## config.mk

```make
export PLATFORM = ihp-sg13g2
export DESIGN_NAME = pc_fetch_ctrl
export DESIGN_NICKNAME = d
export VERILOG_FILES = /design/src/rtl/pc_fetch_ctrl.sv
export SDC_FILE = /design/constraint.sdc
export NUM_CORES = 1
export LEC_CHECK = 0
export ABC_AREA = 1
export BUFFER_PORTS_ARGS = -buffer_cell sg13g2_buf_4
export CAP_MARGIN = 20
export CORE_MARGIN = 18
export CORE_UTILIZATION = 42
export CTS_CLUSTER_SIZE = 6
export DETAILED_ROUTE_END_ITERATION = 7
export GPL_ROUTABILITY_DRIVEN = 0
export GPL_TIMING_DRIVEN = 0
export PLACE_DENSITY = 0.68
export SLEW_MARGIN = 10
export SYNTH_ARGS = -nofsm -noshare
export SYNTH_HDL_FRONTEND = slang
export SYNTH_SLANG_ARGS = --single-unit
```

## constraint.sdc

```tcl
create_clock -name clk -period 3.5 [get_ports clk]
set_input_delay 0.175 -clock clk [delete_from_list [all_inputs] [get_ports clk]]
set_output_delay 0.175 -clock clk [all_outputs]
set_load 0.02 [all_outputs]
```

## src/rtl/pc_fetch_ctrl.sv

```systemverilog
// Instruction-fetch sequencer: owns the PC, issues one IMEM request at a time and
// holds the fetched instruction for decode until it is accepted or redirected away.
module pc_fetch_ctrl #(
  parameter logic [31:0] RESET_PC       = 32'h0000_0000,
  parameter int unsigned TIMEOUT_CYCLES = 16
) (
  input  logic        clk,
  input  logic        rst_n,
  input  logic        stall,
  input  logic        redirect_valid,
  input  logic [31:0] redirect_pc,
  output logic        imem_req,
  output logic [31:0] imem_addr,
  input  logic        imem_ack,
  input  logic [31:0] imem_rdata,
  output logic        if_valid,
  output logic [31:0] if_instr,
  output logic [31:0] if_pc,
  output logic [31:0] if_pc_plus4,
  output logic        fetch_timeout
);

  typedef enum logic [1:0] {
    ST_BOOT,
    ST_REQ,
    ST_HOLD,
    ST_ERR
  } state_t;

  // A zero timeout still needs a 1-bit counter so the declarations stay legal.
  localparam int unsigned      CNT_W       = (TIMEOUT_CYCLES == 0) ? 1 : $clog2(TIMEOUT_CYCLES + 1);
  localparam logic [CNT_W-1:0] TIMEOUT_VAL = CNT_W'(TIMEOUT_CYCLES);
  localparam bit               TIMEOUT_EN  = (TIMEOUT_CYCLES != 0);

  state_t             r_state;
  state_t             w_state_nxt;
  logic [31:0]        r_pc;
  logic [31:0]        w_pc_nxt;
  logic [31:0]        w_pc_plus4;
  logic [31:0]        w_redirect_target;
  logic [CNT_W-1:0]   r_wait_cnt;
  logic [CNT_W-1:0]   w_cnt_nxt;
  logic [CNT_W-1:0]   w_cnt_inc;
  logic               w_capture;
  logic [31:0]        r_if_instr;
  logic [31:0]        r_if_pc;
  logic [31:0]        r_if_pc_plus4;

  assign w_pc_plus4        = r_pc + 32'd4;
  assign w_redirect_target = redirect_pc & 32'hFFFF_FFFC;
  assign w_cnt_inc         = r_wait_cnt + 1'b1;

  // NOTE: every signal driven here gets a default first so no path can infer a latch.
  always_comb begin
    w_state_nxt = r_state;
    w_pc_nxt    = r_pc;
    w_cnt_nxt   = r_wait_cnt;
    w_capture   = 1'b0;

    unique case (r_state)
      ST_BOOT: w_state_nxt = ST_REQ;
      ST_REQ: begin
        if (imem_ack) begin
          w_capture   = 1'b1;
          w_pc_nxt    = w_pc_plus4;
          w_cnt_nxt   = '0;
          w_state_nxt = ST_HOLD;
        end else if (TIMEOUT_EN) begin
          w_cnt_nxt = w_cnt_inc;
          if (w_cnt_inc == TIMEOUT_VAL) w_state_nxt = ST_ERR;
        end
      end
      ST_HOLD: begin
        if (!stall) w_state_nxt = ST_REQ;
      end
      ST_ERR: w_state_nxt = ST_ERR;
    endcase

    // Redirect overrides everything short of the fault state, including a same-cycle ack.
    if (redirect_valid && (r_state != ST_ERR)) begin
      w_pc_nxt    = w_redirect_target;
      w_cnt_nxt   = '0;
      w_capture   = 1'b0;
      w_state_nxt = ST_REQ;
    end
  end

  // NOTE: sequential state uses non-blocking assignments so all registers update together.
  always_ff @(posedge clk) begin
    if (!rst_n) r_state <= ST_BOOT;
    else        r_state <= w_state_nxt;
  end

  always_ff @(posedge clk) begin
    if (!rst_n) begin
      r_pc          <= RESET_PC;
      r_wait_cnt    <= '0;
      r_if_instr    <= '0;
      r_if_pc       <= '0;
      r_if_pc_plus4 <= '0;
    end else begin
      r_pc       <= w_pc_nxt;
      r_wait_cnt <= w_cnt_nxt;
      if (w_capture) begin
        r_if_instr    <= imem_rdata;
        r_if_pc       <= r_pc;
        r_if_pc_plus4 <= w_pc_plus4;
      end
    end
  end

  // The held instruction is valid exactly while in HOLD; the fault flag is the ERR state.
  assign imem_req      = (r_state == ST_REQ);
  assign imem_addr     = r_pc;
  assign if_valid      = (r_state == ST_HOLD);
  assign if_instr      = r_if_instr;
  assign if_pc         = r_if_pc;
  assign if_pc_plus4   = r_if_pc_plus4;
  assign fetch_timeout = (r_state == ST_ERR);

endmodule

```

Word-level counts from Yosys, hierarchy flattened
Index checks and enable logic that the tools add are counted.
{"block": "totals", "latch_bits": 0, "ff_bits": 135, "mem_bits_rw": 0, "in_bits": 69, "output_inout_bits": 131, "n_memories": 0, "word_cells": 41, "romBits": 0}
{"block": "op_classes", "shifts": 0, "order_cmp": 0, "addsub": 2, "reduce_logical": 9, "div_mod_pow": 0, "n_mul": 0, "mux": 12, "n_eq_ne": 9, "bitwise_logic": 1}
{"op": "2-to-1 mux 32 bit", "n": 3}
{"op": "adder 32 x 3 -> 32 bit (second input constant)", "n": 1}
{"op": "case mux 2 bit (4 select lines)", "n": 1}
{"op": "AND reduction 2 bit", "n": 4}
{"op": "2-to-1 mux 2 bit", "n": 3}
{"op": "adder 5 x 1 -> 5 bit (second input constant)", "n": 1}
{"op": "equality test 5 bit (second input constant)", "n": 1}
{"op": "2-to-1 mux 5 bit", "n": 1}
{"op": "equality test 2 bit (second input constant)", "n": 2}
{"op": "2-to-1 mux 1 bit", "n": 4}
{"op": "inequality test 2 bit (second input constant)", "n": 2}
{"op": "inequality test 4 x 1 -> 1 bit (second input constant)", "n": 1}
{"op": "nonzero test 2 bit", "n": 2}
{"op": "inequality test 3 x 1 -> 1 bit (second input constant)", "n": 1}
{"op": "inequality test 3 x 2 -> 1 bit (second input constant)", "n": 1}
{"op": "equality test 2 x 1 -> 1 bit (second input constant)", "n": 1}
{"op": "zero test 2 bit", "n": 1}
{"op": "OR reduction 2 bit", "n": 1}
{"op": "logical AND 1 bit", "n": 1}
{"op": "inverter 1 bit", "n": 1}

Logic depth before layout (Yosys ltp)
Gate-level depths: netlist of the first run.
{"block": "depth", "word_depth": 6, "mapped_depth": 13, "mapped_depth_nobuf": 13}

Worst setup path after synthesis of the first run
OpenSTA, ideal clock, no wires.
{"block": "synth_timing", "kind": "flip-flop to flip-flop", "start": "reg r_pc[2], in the netlist imem_addr[2]", "end": "reg r_pc[30], in the netlist imem_addr[30]", "required_ps": 3374, "t_arrival_ps": 1813, "setup_time_ps": 126, "path_stages_with_launch": 13, "setup_slack_ps": 1561, "cell_sequence": "dfrbpq_1 > nand2_2 > nor3_2 > nand4_1 > nor3_2 > nand4_1 > nor3_2 > nand4_1 > nor3_2 > nand2_1 > o21ai_1 > nand2_2 > a21oi_1"}
{"block": "synth_between", "elab_chain_len": 4}
{"item": "from (decl)", "line_no": "37", "rtl": "logic [31:0] r_pc;"}
{"item": "from (signal assigned)", "line_no": "102", "rtl": "r_pc <= w_pc_nxt;"}
{"item": "adder 32 x 3 -> 32 bit", "line_no": "49", "rtl": "assign w_pc_plus4 = r_pc + 32'd4;"}
{"item": "2-to-1 mux 32 bit", "line_no": "63", "rtl": "if (imem_ack) begin"}
{"item": "2-to-1 mux 32 bit", "line_no": "60", "rtl": "unique case (r_state)"}
{"item": "2-to-1 mux 32 bit", "line_no": "80", "rtl": "if (redirect_valid && (r_state != ST_ERR)) begin"}
Every way passes these cells. The select of a mux whose other input is x is not followed.
A chain may end at the register's enable or synchronous reset.

Worst setup path in the final report of the first run
{"block": "layout_timing", "start": "reg r_pc[2], in the netlist imem_addr[2]", "end": "reg r_pc[31], in the netlist imem_addr[31]"}
The elaborated chain is that of the path after synthesis.

==> metrics.txt, run 1 <==
CP Launch Type flop; #FFs+latches synth 129; failing checks fanout limit; Final setup viols 0; Die X 194 um; Die Y 194 um; fmax 404 MHz; post-synthesis xor/xnor area fraction 0.692%; CP cell instances nand2_2, nor3_2, nand4_1, nor3_2, nand4_1, nor3_2, nand4_1, nor3_2, nand3_1, nand2_1, nand3_1, a21oi_1; depth of the CTS H-tree 5; pins over their fanout limit 1; measured slew at the worst slew-check pin 0.294 ns; Synth Flop Type dfrbpq_1; register area share after synthesis 60.3%; post-synthesis compound-gate area fraction 21.4%; Iter 0 DRT Violations 212; total core area 24400 sq um; Via density 5.20; reported max-cap violation count 0; via count 5494; clk buf depth 3; Clock Sinks 129; Worst Skew 0.00525 ns; Clock transition at path regs 0.02 ns; Leak 633 nW; proportion of synthesized area in mux cells 0%; placed insts 994; Worst EP required 3.73 ns; Die ar. 37600 sq um; fin crit share 70.7%; wirelength, routed 28.3 mm; crit path kind reg2reg; Fin Hold WS 0.0188 ns; status complete, but fails checks; Worst setup EP type flop; pre-CTS setup slack 1.07 ns; Final Max Tran Viols 0; Global Route Usage Sum 10.1%; Core Rows 41; first-pass GRT wire length 41.6 mm; Yosys top cell area share 60.3%; slowest cell on the critical path nand4_1; Post-route DRC 0; pwr/cell area 268 nW/um^2; Final #Nets 1127; num ports 200; Port Buffers 190; top cells by area, synth dfrbpq_1, a21oi_1, o21ai_1; Finished Layout Cells 1057; remaining antenna violation count 0; Tap Cells 0; post-CTS sizing 0; wire per inst 26.8 um; Slew headroom 88.3%; initial core utilization 43.0%; RSZ-0062 raised after global routing false; largest family of logic cells by synthesized area compound AO/OA/AOI/OAI gates; Synth area leader dfrbpq_1; Hold Path Class in2reg; TNS Setup 0 ns; synth-to-layout area growth 54.7%; top cells by count, synth dfrbpq_1, a21oi_1, inv_1; GRT overflow 0; CTS tree built; initial antenna violation count 0; vias in the first global route 5738; CP arrival 2.71 ns; share of layout cells above drive strength 1 23.5%; critical path's largest stage delay 0.30 ns; Synth Instances 631; Setup WS post-layout 1.03 ns; Pre-antenna DRT Iters 4; synthesized cell area 10500 sq um; clock root cell buf_8; CP most frequent cell nor3_2; Syn. warnings 1; Clk Latency, worst-skew pair 0.37 ns; Diodes inserted 0; synth unique cells 26; worst vdd ir 3.09 mV; Post-DP HPWL 22.6 mm; final hold vios 0; Num CTS Buffers 49; cell with the most instances after synthesis dfrbpq_1; syn_area_per_cell 16.6 sq um; Simple-Gate Fraction of Synth Area 9.79%; largest net degree at the start of global routing 17; Crit Path Max Fanout 7; Tmin final 2.47 ns
-- cell usage in the layout (no fill, tap or decap), types with 13 or more instances in the layout --
| master | n |
|---|---|
| buf_16 | 16 |
| buf_4 | 191 |
| o21ai_1 | 84 |
| dlygate4sd3_1 | 13 |
| nand2_1 | 43 |
| buf_1 | 85 |
| buf_8 | 33 |
| a21oi_1 | 123 |
| dfrbpq_1 | 129 |
| a22oi_1 | 27 |
| tiehi | 129 |
| inv_1 | 86 |
| nor2_1 | 38 |
-- worst paths after layout --
path / start / endpoint / slack, ns / depth (start not counted)
worst max-delay path: imem_addr[2]$_SDFFE_PN0P_ / imem_addr[31]$_SDFFE_PN0P_ / 1.03 / 12
worst min-delay path: imem_rdata[29] / if_instr[29]$_SDFFE_PN0P_ / 0.02 / 3
worst max register to register: imem_addr[2]$_SDFFE_PN0P_ / imem_addr[31]$_SDFFE_PN0P_ / 1.03 / 12
worst min register to register: if_instr[15]$_SDFFE_PN0P_ / if_instr[15]$_SDFFE_PN0P_ / 0.29 / 2
-- per-layer routing --
layer   track usage [%]  up-vias  routed length [um]
Metal5                0        -                  54
Metal1                -     2950                   -
Metal2             24.9     2461               14900
Metal4           0.0946        2                 654
Metal3             16.2       81               12700
-- cells by family (layout without fill, tap and decap cells) --
kind of cell | after synthesis | in the layout
other | 2 | 135
flip-flops | 129 | 129
XOR/XNOR | 5 | 5
AO/OA/AOI/OAI | 239 | 239
buffers and inverters | 132 | 425
AND/OR/NAND/NOR | 124 | 124
-- final cells by class --
type	count	area (sq um)
sequential	129	6320
tie	135	980
clock inverter	1	5.44
inverter	86	470
buffer	46	341
multi-input combinational	368	3340
timing repair buffer	243	3260
clock buffer	49	1500
fill	1242	8180
-- stage by stage --
stage                     utilization, %  area (sq um)  total power [W]
after global placement              58.2         14200          0.00243
after CTS                           66.4         16200          0.00437
after global routing                66.5         16200          0.00447
after floorplan                        -         11500          0.00227
final                               66.5         16200          0.00434
after detailed placement            59.4         14500          0.00245
-- critical path, delay by kind of cell, from the launching register on --
| family | cells | cell delay, ns |
|---|---|---|
| compound gates | 1 | 0.09 |
| flops | 1 | 0.25 |
| simple gates | 11 | 1.99 |
-- registers in the layout, indices dropped and copies added (netlist names) --
| signal | flops |
|---|---|
| r_wait_cnt | 5 |
| imem_addr | 30 |
| r_state | 2 |
| if_pc | 30 |
| if_instr | 32 |
| if_pc_plus4 | 30 |
-- where the power goes --
group	total, W	switching [W]	internal [W]
Clock	0.00190	0.000544	0.00135
Sequential	0.00212	0.0000344	0.00208
Combinational	0.000331	0.000182	0.000148
Total	0.00434	0.000761	0.00358
-- repair_timing --
| item | CTS | global route |
|---|---|---|
| hold endpoints to repair | 12 | 1 |
| hold buffers | 12 | 1 |
| setup buffers | 0 | 0 |
Power figures use the tool's default switching activity.
==> inputs of run 2 (changes only) <==
==> constraint.sdc (replaced) <==
create_clock -name clk -period 2.53 [get_ports clk]
set_input_delay 0.1265 -clock clk [delete_from_list [all_inputs] [get_ports clk]]
set_output_delay 0.1265 -clock clk [all_outputs]
set_load 0.02 [all_outputs]
==> run 2 against run 1 <==
Net effect:
- the run still ends with fanout limit unresolved
- hold slack better by 0.0029 ns
- cell area is 4.9% higher
- non-clock buffer count increased by 51
- largest cell class unchanged
==> metrics.txt, run 2 (synthesis results as in run 1) <==
status complete, but fails checks; failing checks fanout limit; initial antenna violation count 0 (unchanged); first-pass GRT wire length 44.3 mm (+6.4%); initial core utilization 43.0% (unchanged); Die X 194 um (unchanged); Worst Skew 0.00561 ns (+0.000362 ns); Port Buffers 190 (unchanged); Hold Path Class in2reg; clock root cell buf_8; CP Launch Type flop; Core Rows 41 (unchanged); remaining antenna violation count 0 (unchanged); wirelength, routed 29.8 mm (+5.4%); vias in the first global route 6029 (+5.1%); filler instances 1157 (-6.8%); Slew headroom 89.2% (+0.87 points); Pre-antenna DRT Iters 4 (unchanged); reg2reg end imem_addr[31]$_SDFFE_PN0P_; CP cell instances nand2_2, nor3_2, nand4_1, nor3_2, nand4_1, buf_2, nor3_2, nand4_1, buf_2, nor3_2, nand3_1, nand2_1, nand3_1, a21oi_1; CP startpoint imem_addr[2]$_SDFFE_PN0P_; most frequent cells in the layout buf_4, dfrbpq_1, tiehi; final hold vios 0 (unchanged); CP Buf/Inv Count 2 (+2); Final #Nets 1178 (+4.5%); measured slew at the worst slew-check pin 0.272 ns (-0.0219 ns); Post-DP HPWL 22.6 mm (unchanged); worst vdd ir 4.24 mV (+37%); placed insts 994 (unchanged); critical path's largest stage delay 0.25 ns (-0.05 ns); CP Capture Point imem_addr[31]$_SDFFE_PN0P_; Worst EP required 2.76 ns (-0.97 ns); share of layout cells above drive strength 1 22.6% (-0.90 points); crit path kind reg2reg; largest net degree at the start of global routing 17 (unchanged); CTS tree built; Worst setup EP type flop; Num CTS Buffers 49 (unchanged); Final setup viols 0 (unchanged); Global Route Usage Sum 10.7% (+0.60 points); num ports 200 (unchanged); CP most frequent cell nor3_2; total core area 24400 sq um (unchanged); Metal4 wire length 990 um (+51%); delay-heaviest family, CP simple AND/OR/NAND/NOR gates; synth-to-layout area growth 62.3%; pins over their fanout limit 1 (unchanged); pwr/cell area 357 nW/um^2 (+33%); Clock transition at path regs 0.02 ns (about the same); most common cell after layout, fill and taps aside buf_4; Tmin final 2.29 ns (-0.187 ns); Metal3 wire len 13.0 mm (+2.1%); Die Y 194 um (unchanged); clk buf depth 3 (unchanged); Finished Layout Cells 1108 (+4.8%); post-CTS sizing 0 (unchanged); Clock Sinks 129 (unchanged); Via density 5.18 (-0.40%); reported max-cap violation count 0 (unchanged); Worst R2R Setup Slack 0.24 ns (-0.78 ns); fin crit share 90.4% (+20 points); Diodes inserted 0 (unchanged); reg2reg start imem_addr[2]$_SDFFE_PN0P_; WL Metal2 15.8 mm (+6.5%); Tap Cells 0 (unchanged); depth of the CTS H-tree 5 (unchanged); Setup WS post-layout 0.243 ns (-0.783 ns); CP arrival 2.52 ns (-0.19 ns); Clk Latency, worst-skew pair 0.37 ns (about the same); Post-route DRC 0 (unchanged); GRT overflow 0 (unchanged); Final Max Tran Viols 0 (unchanged); fmax 437 MHz (+8.2%); Iter 0 DRT Violations 271 (+28%); Die ar. 37600 sq um (unchanged); Leak 606 nW (-4.3%); pre-CTS setup slack 0.0998 ns (-0.970 ns); wire per inst 26.9 um (+0.54%); slowest cell on the critical path dfrbpq_1; CP Depth 14 (+2); Fin Hold WS 0.0217 ns (+0.00290 ns); max FFs per register 32 (unchanged); Crit Path Max Fanout 7 (unchanged); via count 5736 (+4.4%); worst r2r path cells 14 (+2); TNS Setup 0 ns (unchanged); Max Used Layer Metal5
[run 2: changes by cell type in the layout (fill, tap and decap cells not counted), sizes merged]
cell         change
dlygate4sd3     +47
buf              +4
[run 2: worst register-to-register path: cells and delay by family, from the launching register on]
family                 cells  stage delay [ns]
DFF                        1             0.25
and+or+nand+nor           11             1.57
AOI/OAI and AO/OA          1             0.09
buffers and inverters      2             0.24
[run 2: what timing repair did]
action | in CTS | in global routing
setup endpoints to repair | 0 | 12
setup buffers | 0 | 4
hold endpoints to repair | 60 | 0
hold buffers | 60 | 0
[run 2: metrics by stage]
step	util (%)	total power (W)	area, sq um
after floorplan	-	0.00314	11500
after global placement	58.2	0.00337	14200
after detailed placement	59.4	0.00339	14500
after CTS	69.6	0.00609	17000
after global routing	69.8	0.00625	17000
final	69.8	0.00607	17000
[run 2: power by group]
group	internal, W	total [W]	switching (W)
clock	0.00187	0.00264	0.000763
sequential	0.00288	0.00293	0.0000481
combinational	0.000244	0.000510	0.000266
total	0.00499	0.00607	0.00108
[run 2: how the worst min path moves through the flow]
stage                              startpoint                          to  slack, ns  cells after the start
floorplan                      redirect_pc[3]   imem_addr[3]$_SDFFE_PN0P_       0.24                      2
global placement       if_pc[28]$_SDFFE_PN0P_      if_pc[28]$_SDFFE_PN0P_       0.28                      2
detailed placement  if_instr[16]$_SDFFE_PN0P_   if_instr[16]$_SDFFE_PN0P_       0.28                      2
CTS                            redirect_pc[2]   imem_addr[2]$_SDFFE_PN0P_       0.01                      3
global route                  redirect_pc[18]  imem_addr[18]$_SDFFE_PN0P_       0.01                      3
finish                        redirect_pc[18]  imem_addr[18]$_SDFFE_PN0P_       0.02                      3
[run 2: cell type report]
cell class / instances / area (sq um) / area share (%)
sequential: 129 / 6320 / 37.1
clock inverter: 1 / 5.44 / 0.0320
multi-input combinational: 368 / 3340 / 19.6
tie: 135 / 980 / 5.76
inverter: 86 / 470 / 2.76
clock buffer: 49 / 1500 / 8.84
timing repair buffer: 294 / 4060 / 23.9
buffer: 46 / 341 / 2.00
[run 2: metal layers]
layer | track usage (%) | vias up
Metal1 | - | 3052
Metal2 | 27.0 | 2574
Metal3 | 16.6 | 108
Metal4 | 0.166 | 2
Metal5 | 0 | -
==> inputs of run 3 (changes only) <==
--- a/config.mk
+++ b/config.mk
@@ -15,6 +15,7 @@
 export GPL_ROUTABILITY_DRIVEN = 0
 export GPL_TIMING_DRIVEN = 0
 export PLACE_DENSITY = 0.68
+export REMOVE_ABC_BUFFERS = 1
 export SLEW_MARGIN = 10
 export SYNTH_ARGS = -nofsm -noshare
 export SYNTH_HDL_FRONTEND = slang
==> run 3 against run 2 <==
Net effect:
- the run still ends with fanout limit unresolved
- cell count down 2.2%
- clock power about the same
- via count fell by 0.65%
- largest cell class unchanged
- critical endpoint is now imem_addr[29]$_SDFFE_PN0P_
==> metrics.txt, run 3 (synthesis results as in run 1) <==
most common cell after layout, fill and taps aside buf_4; Power, Total 0.00604 W (-0.45%); RSZ-0062 raised after global routing false; share of layout cells above drive strength 1 23.5% (+0.96 points); Clock Sinks 129 (unchanged); Hold EP imem_addr[21]$_SDFFE_PN0P_; CP arrival 2.51 ns (about the same); Post-route DRC 0 (unchanged); worst r2r path cells 15 (+1); Core Rows 41 (unchanged); Final setup viols 0 (unchanged); Leak 621 nW (+2.5%); hold depth 3 (unchanged); final hold vios 0 (unchanged); Area after DPL 14300 sq um (-1.3%); clock root cell buf_8; Worst setup EP type flop; worst vdd ir 10.6 mV (+150%); wire per inst 25.8 um (-4.1%); Final #Nets 1154 (-2.0%); remaining antenna violation count 0 (unchanged); synth-to-layout area growth 61.0%; fin crit share 90.2% (-0.18 points); Hold Path Class in2reg; most frequent cells in the layout buf_4, dfrbpq_1, tiehi; Via density 5.26 (+1.6%); Post-DP HPWL 20.3 mm (-10%); final core occ 69.2% (-0.57 points); Die ar. 37600 sq um (unchanged); via count 5699 (-0.65%); Final Max Tran Viols 0 (unchanged); Clock transition at path regs 0.02 ns (about the same); fin area 16900 sq um (-0.82%); Iter 0 DRT Violations 259 (-4.4%); Worst R2R Setup Slack 0.25 ns (about the same); Num CTS Buffers 49 (unchanged); CP Launch Type flop; initial core utilization 43.0% (unchanged); largest net degree at the start of global routing 17 (unchanged); clk buf depth 3 (unchanged); initial antenna violation count 0 (unchanged); Worst Skew 0.00574 ns (+0.000134 ns); Clk Latency, worst-skew pair 0.37 ns (about the same); fmax 438 MHz (+0.20%); Die X 194 um (unchanged); GRT overflow 0 (unchanged); vias in the first global route 5905 (-2.1%); Diodes inserted 0 (unchanged); Port Buffers 191 (+0.53%); depth of the CTS H-tree 5 (unchanged); Global Route Usage Sum 9.90% (-0.77 points); Die Y 194 um (unchanged); reported max-cap violation count 0 (unchanged); first-pass GRT wire length 42.0 mm (-5.2%); max FFs per register 32 (unchanged); reg2reg start imem_addr[2]$_SDFFE_PN0P_; wirelength, routed 28.0 mm (-6.2%); num ports 200 (unchanged); Pre-antenna DRT Iters 4 (unchanged); Tap Cells 0 (unchanged); reg2reg end imem_addr[29]$_SDFFE_PN0P_; Worst EP required 2.76 ns (about the same); total core area 24400 sq um (unchanged); status complete, but fails checks; Crit Path Max Fanout 5 (-2); CTS tree built; pins over their fanout limit 1 (unchanged); Fin Hold WS 0.00533 ns (-0.0164 ns); crit path kind reg2reg; Hold Startpoint redirect_pc[21]; measured slew at the worst slew-check pin 0.292 ns (+0.0205 ns); failing checks fanout limit; pwr/cell area 358 nW/um^2 (+0.37%); Tmin final 2.28 ns (-0.00447 ns); Slew headroom 88.3% (-0.82 points)
-- run 3: worst max-delay path: stages, from the launching register on --
cell	delay, ns
dfrbpq_1	0.25
nand2_2	0.10
nor3_2	0.13
nand4_1	0.24
nor3_2	0.18
nand4_1	0.14
buf_4	0.11
nor3_2	0.13
nand4_1	0.16
buf_4	0.13
nor3_2	0.11
buf_8	0.11
nand3_1	0.09
nand2_1	0.05
nand3_1	0.11
a21oi_1	0.10
-- run 3: final cells by class --
cell class | instances | area (sq um)
clock buffers | 49 | 1500
clock inverters | 1 | 5.44
flip-flops and latches | 129 | 6320
fillers | 1117 | 7520
repair buffers | 316 | 4260
multi-input cells | 368 | 3340
inverters | 86 | 470
tie cells | 135 | 980
-- run 3: worst max path at each step --
stage                                          from                           end  slack, ns  cells after the start
after CTS                 imem_addr[2]$_SDFFE_PN0P_    imem_addr[29]$_SDFFE_PN0P_       0.07                     13
after global routing        r_state[0]$_SDFFE_PN0P_  if_pc_plus4[30]$_SDFFE_PN0P_     0.0009                     15
after global placement      r_state[0]$_SDFFE_PN0P_     imem_addr[5]$_SDFFE_PN0P_      -3.82                      9
after detailed placement  imem_addr[2]$_SDFFE_PN0P_    imem_addr[29]$_SDFFE_PN0P_      -0.05                     12
after floorplan             r_state[0]$_SDFFE_PN0P_     imem_addr[5]$_SDFFE_PN0P_      -1.81                      9
final                     imem_addr[2]$_SDFFE_PN0P_    imem_addr[29]$_SDFFE_PN0P_       0.25                     15
-- run 3: repair_timing --
item	4_1_cts	5_1_grt
hold endpoints to repair	60	0
setup buffers	2	3
pin swaps	1	2
resized for setup	0	3
hold buffers	60	0
endpoints found under the setup margin	8	22
-- run 3: per-layer routing --
metal	up-vias	global-route usage (%)	wire length [um]
Metal2	2584	24.4	14600
Metal3	107	16.0	12900
Metal4	0	0	453
Metal5	-	0	0
Metal1	3008	-	-
-- run 3: report_power, final --
group / internal [W] / switching, W / total, W
Sequential: 0.00288 / 0.0000479 / 0.00293
Combinational: 0.000238 / 0.000258 / 0.000497
Clock: 0.00187 / 0.000749 / 0.00262
-- run 3: per-stage QoR --
stage | std cells | worst slack (ns) | setup TNS [ns]
4_1_cts | 1081 | 0.0745 | 0
5_1_grt | 1084 | 0.000871 | 0
3_5_place_dp | 969 | -0.0529 | -0.192
6_report | 1084 | 0.247 | 0
2_1_floorplan | 718 | -1.81 | -110.46
3_3_place_gp | 909 | -3.82 | -285.73
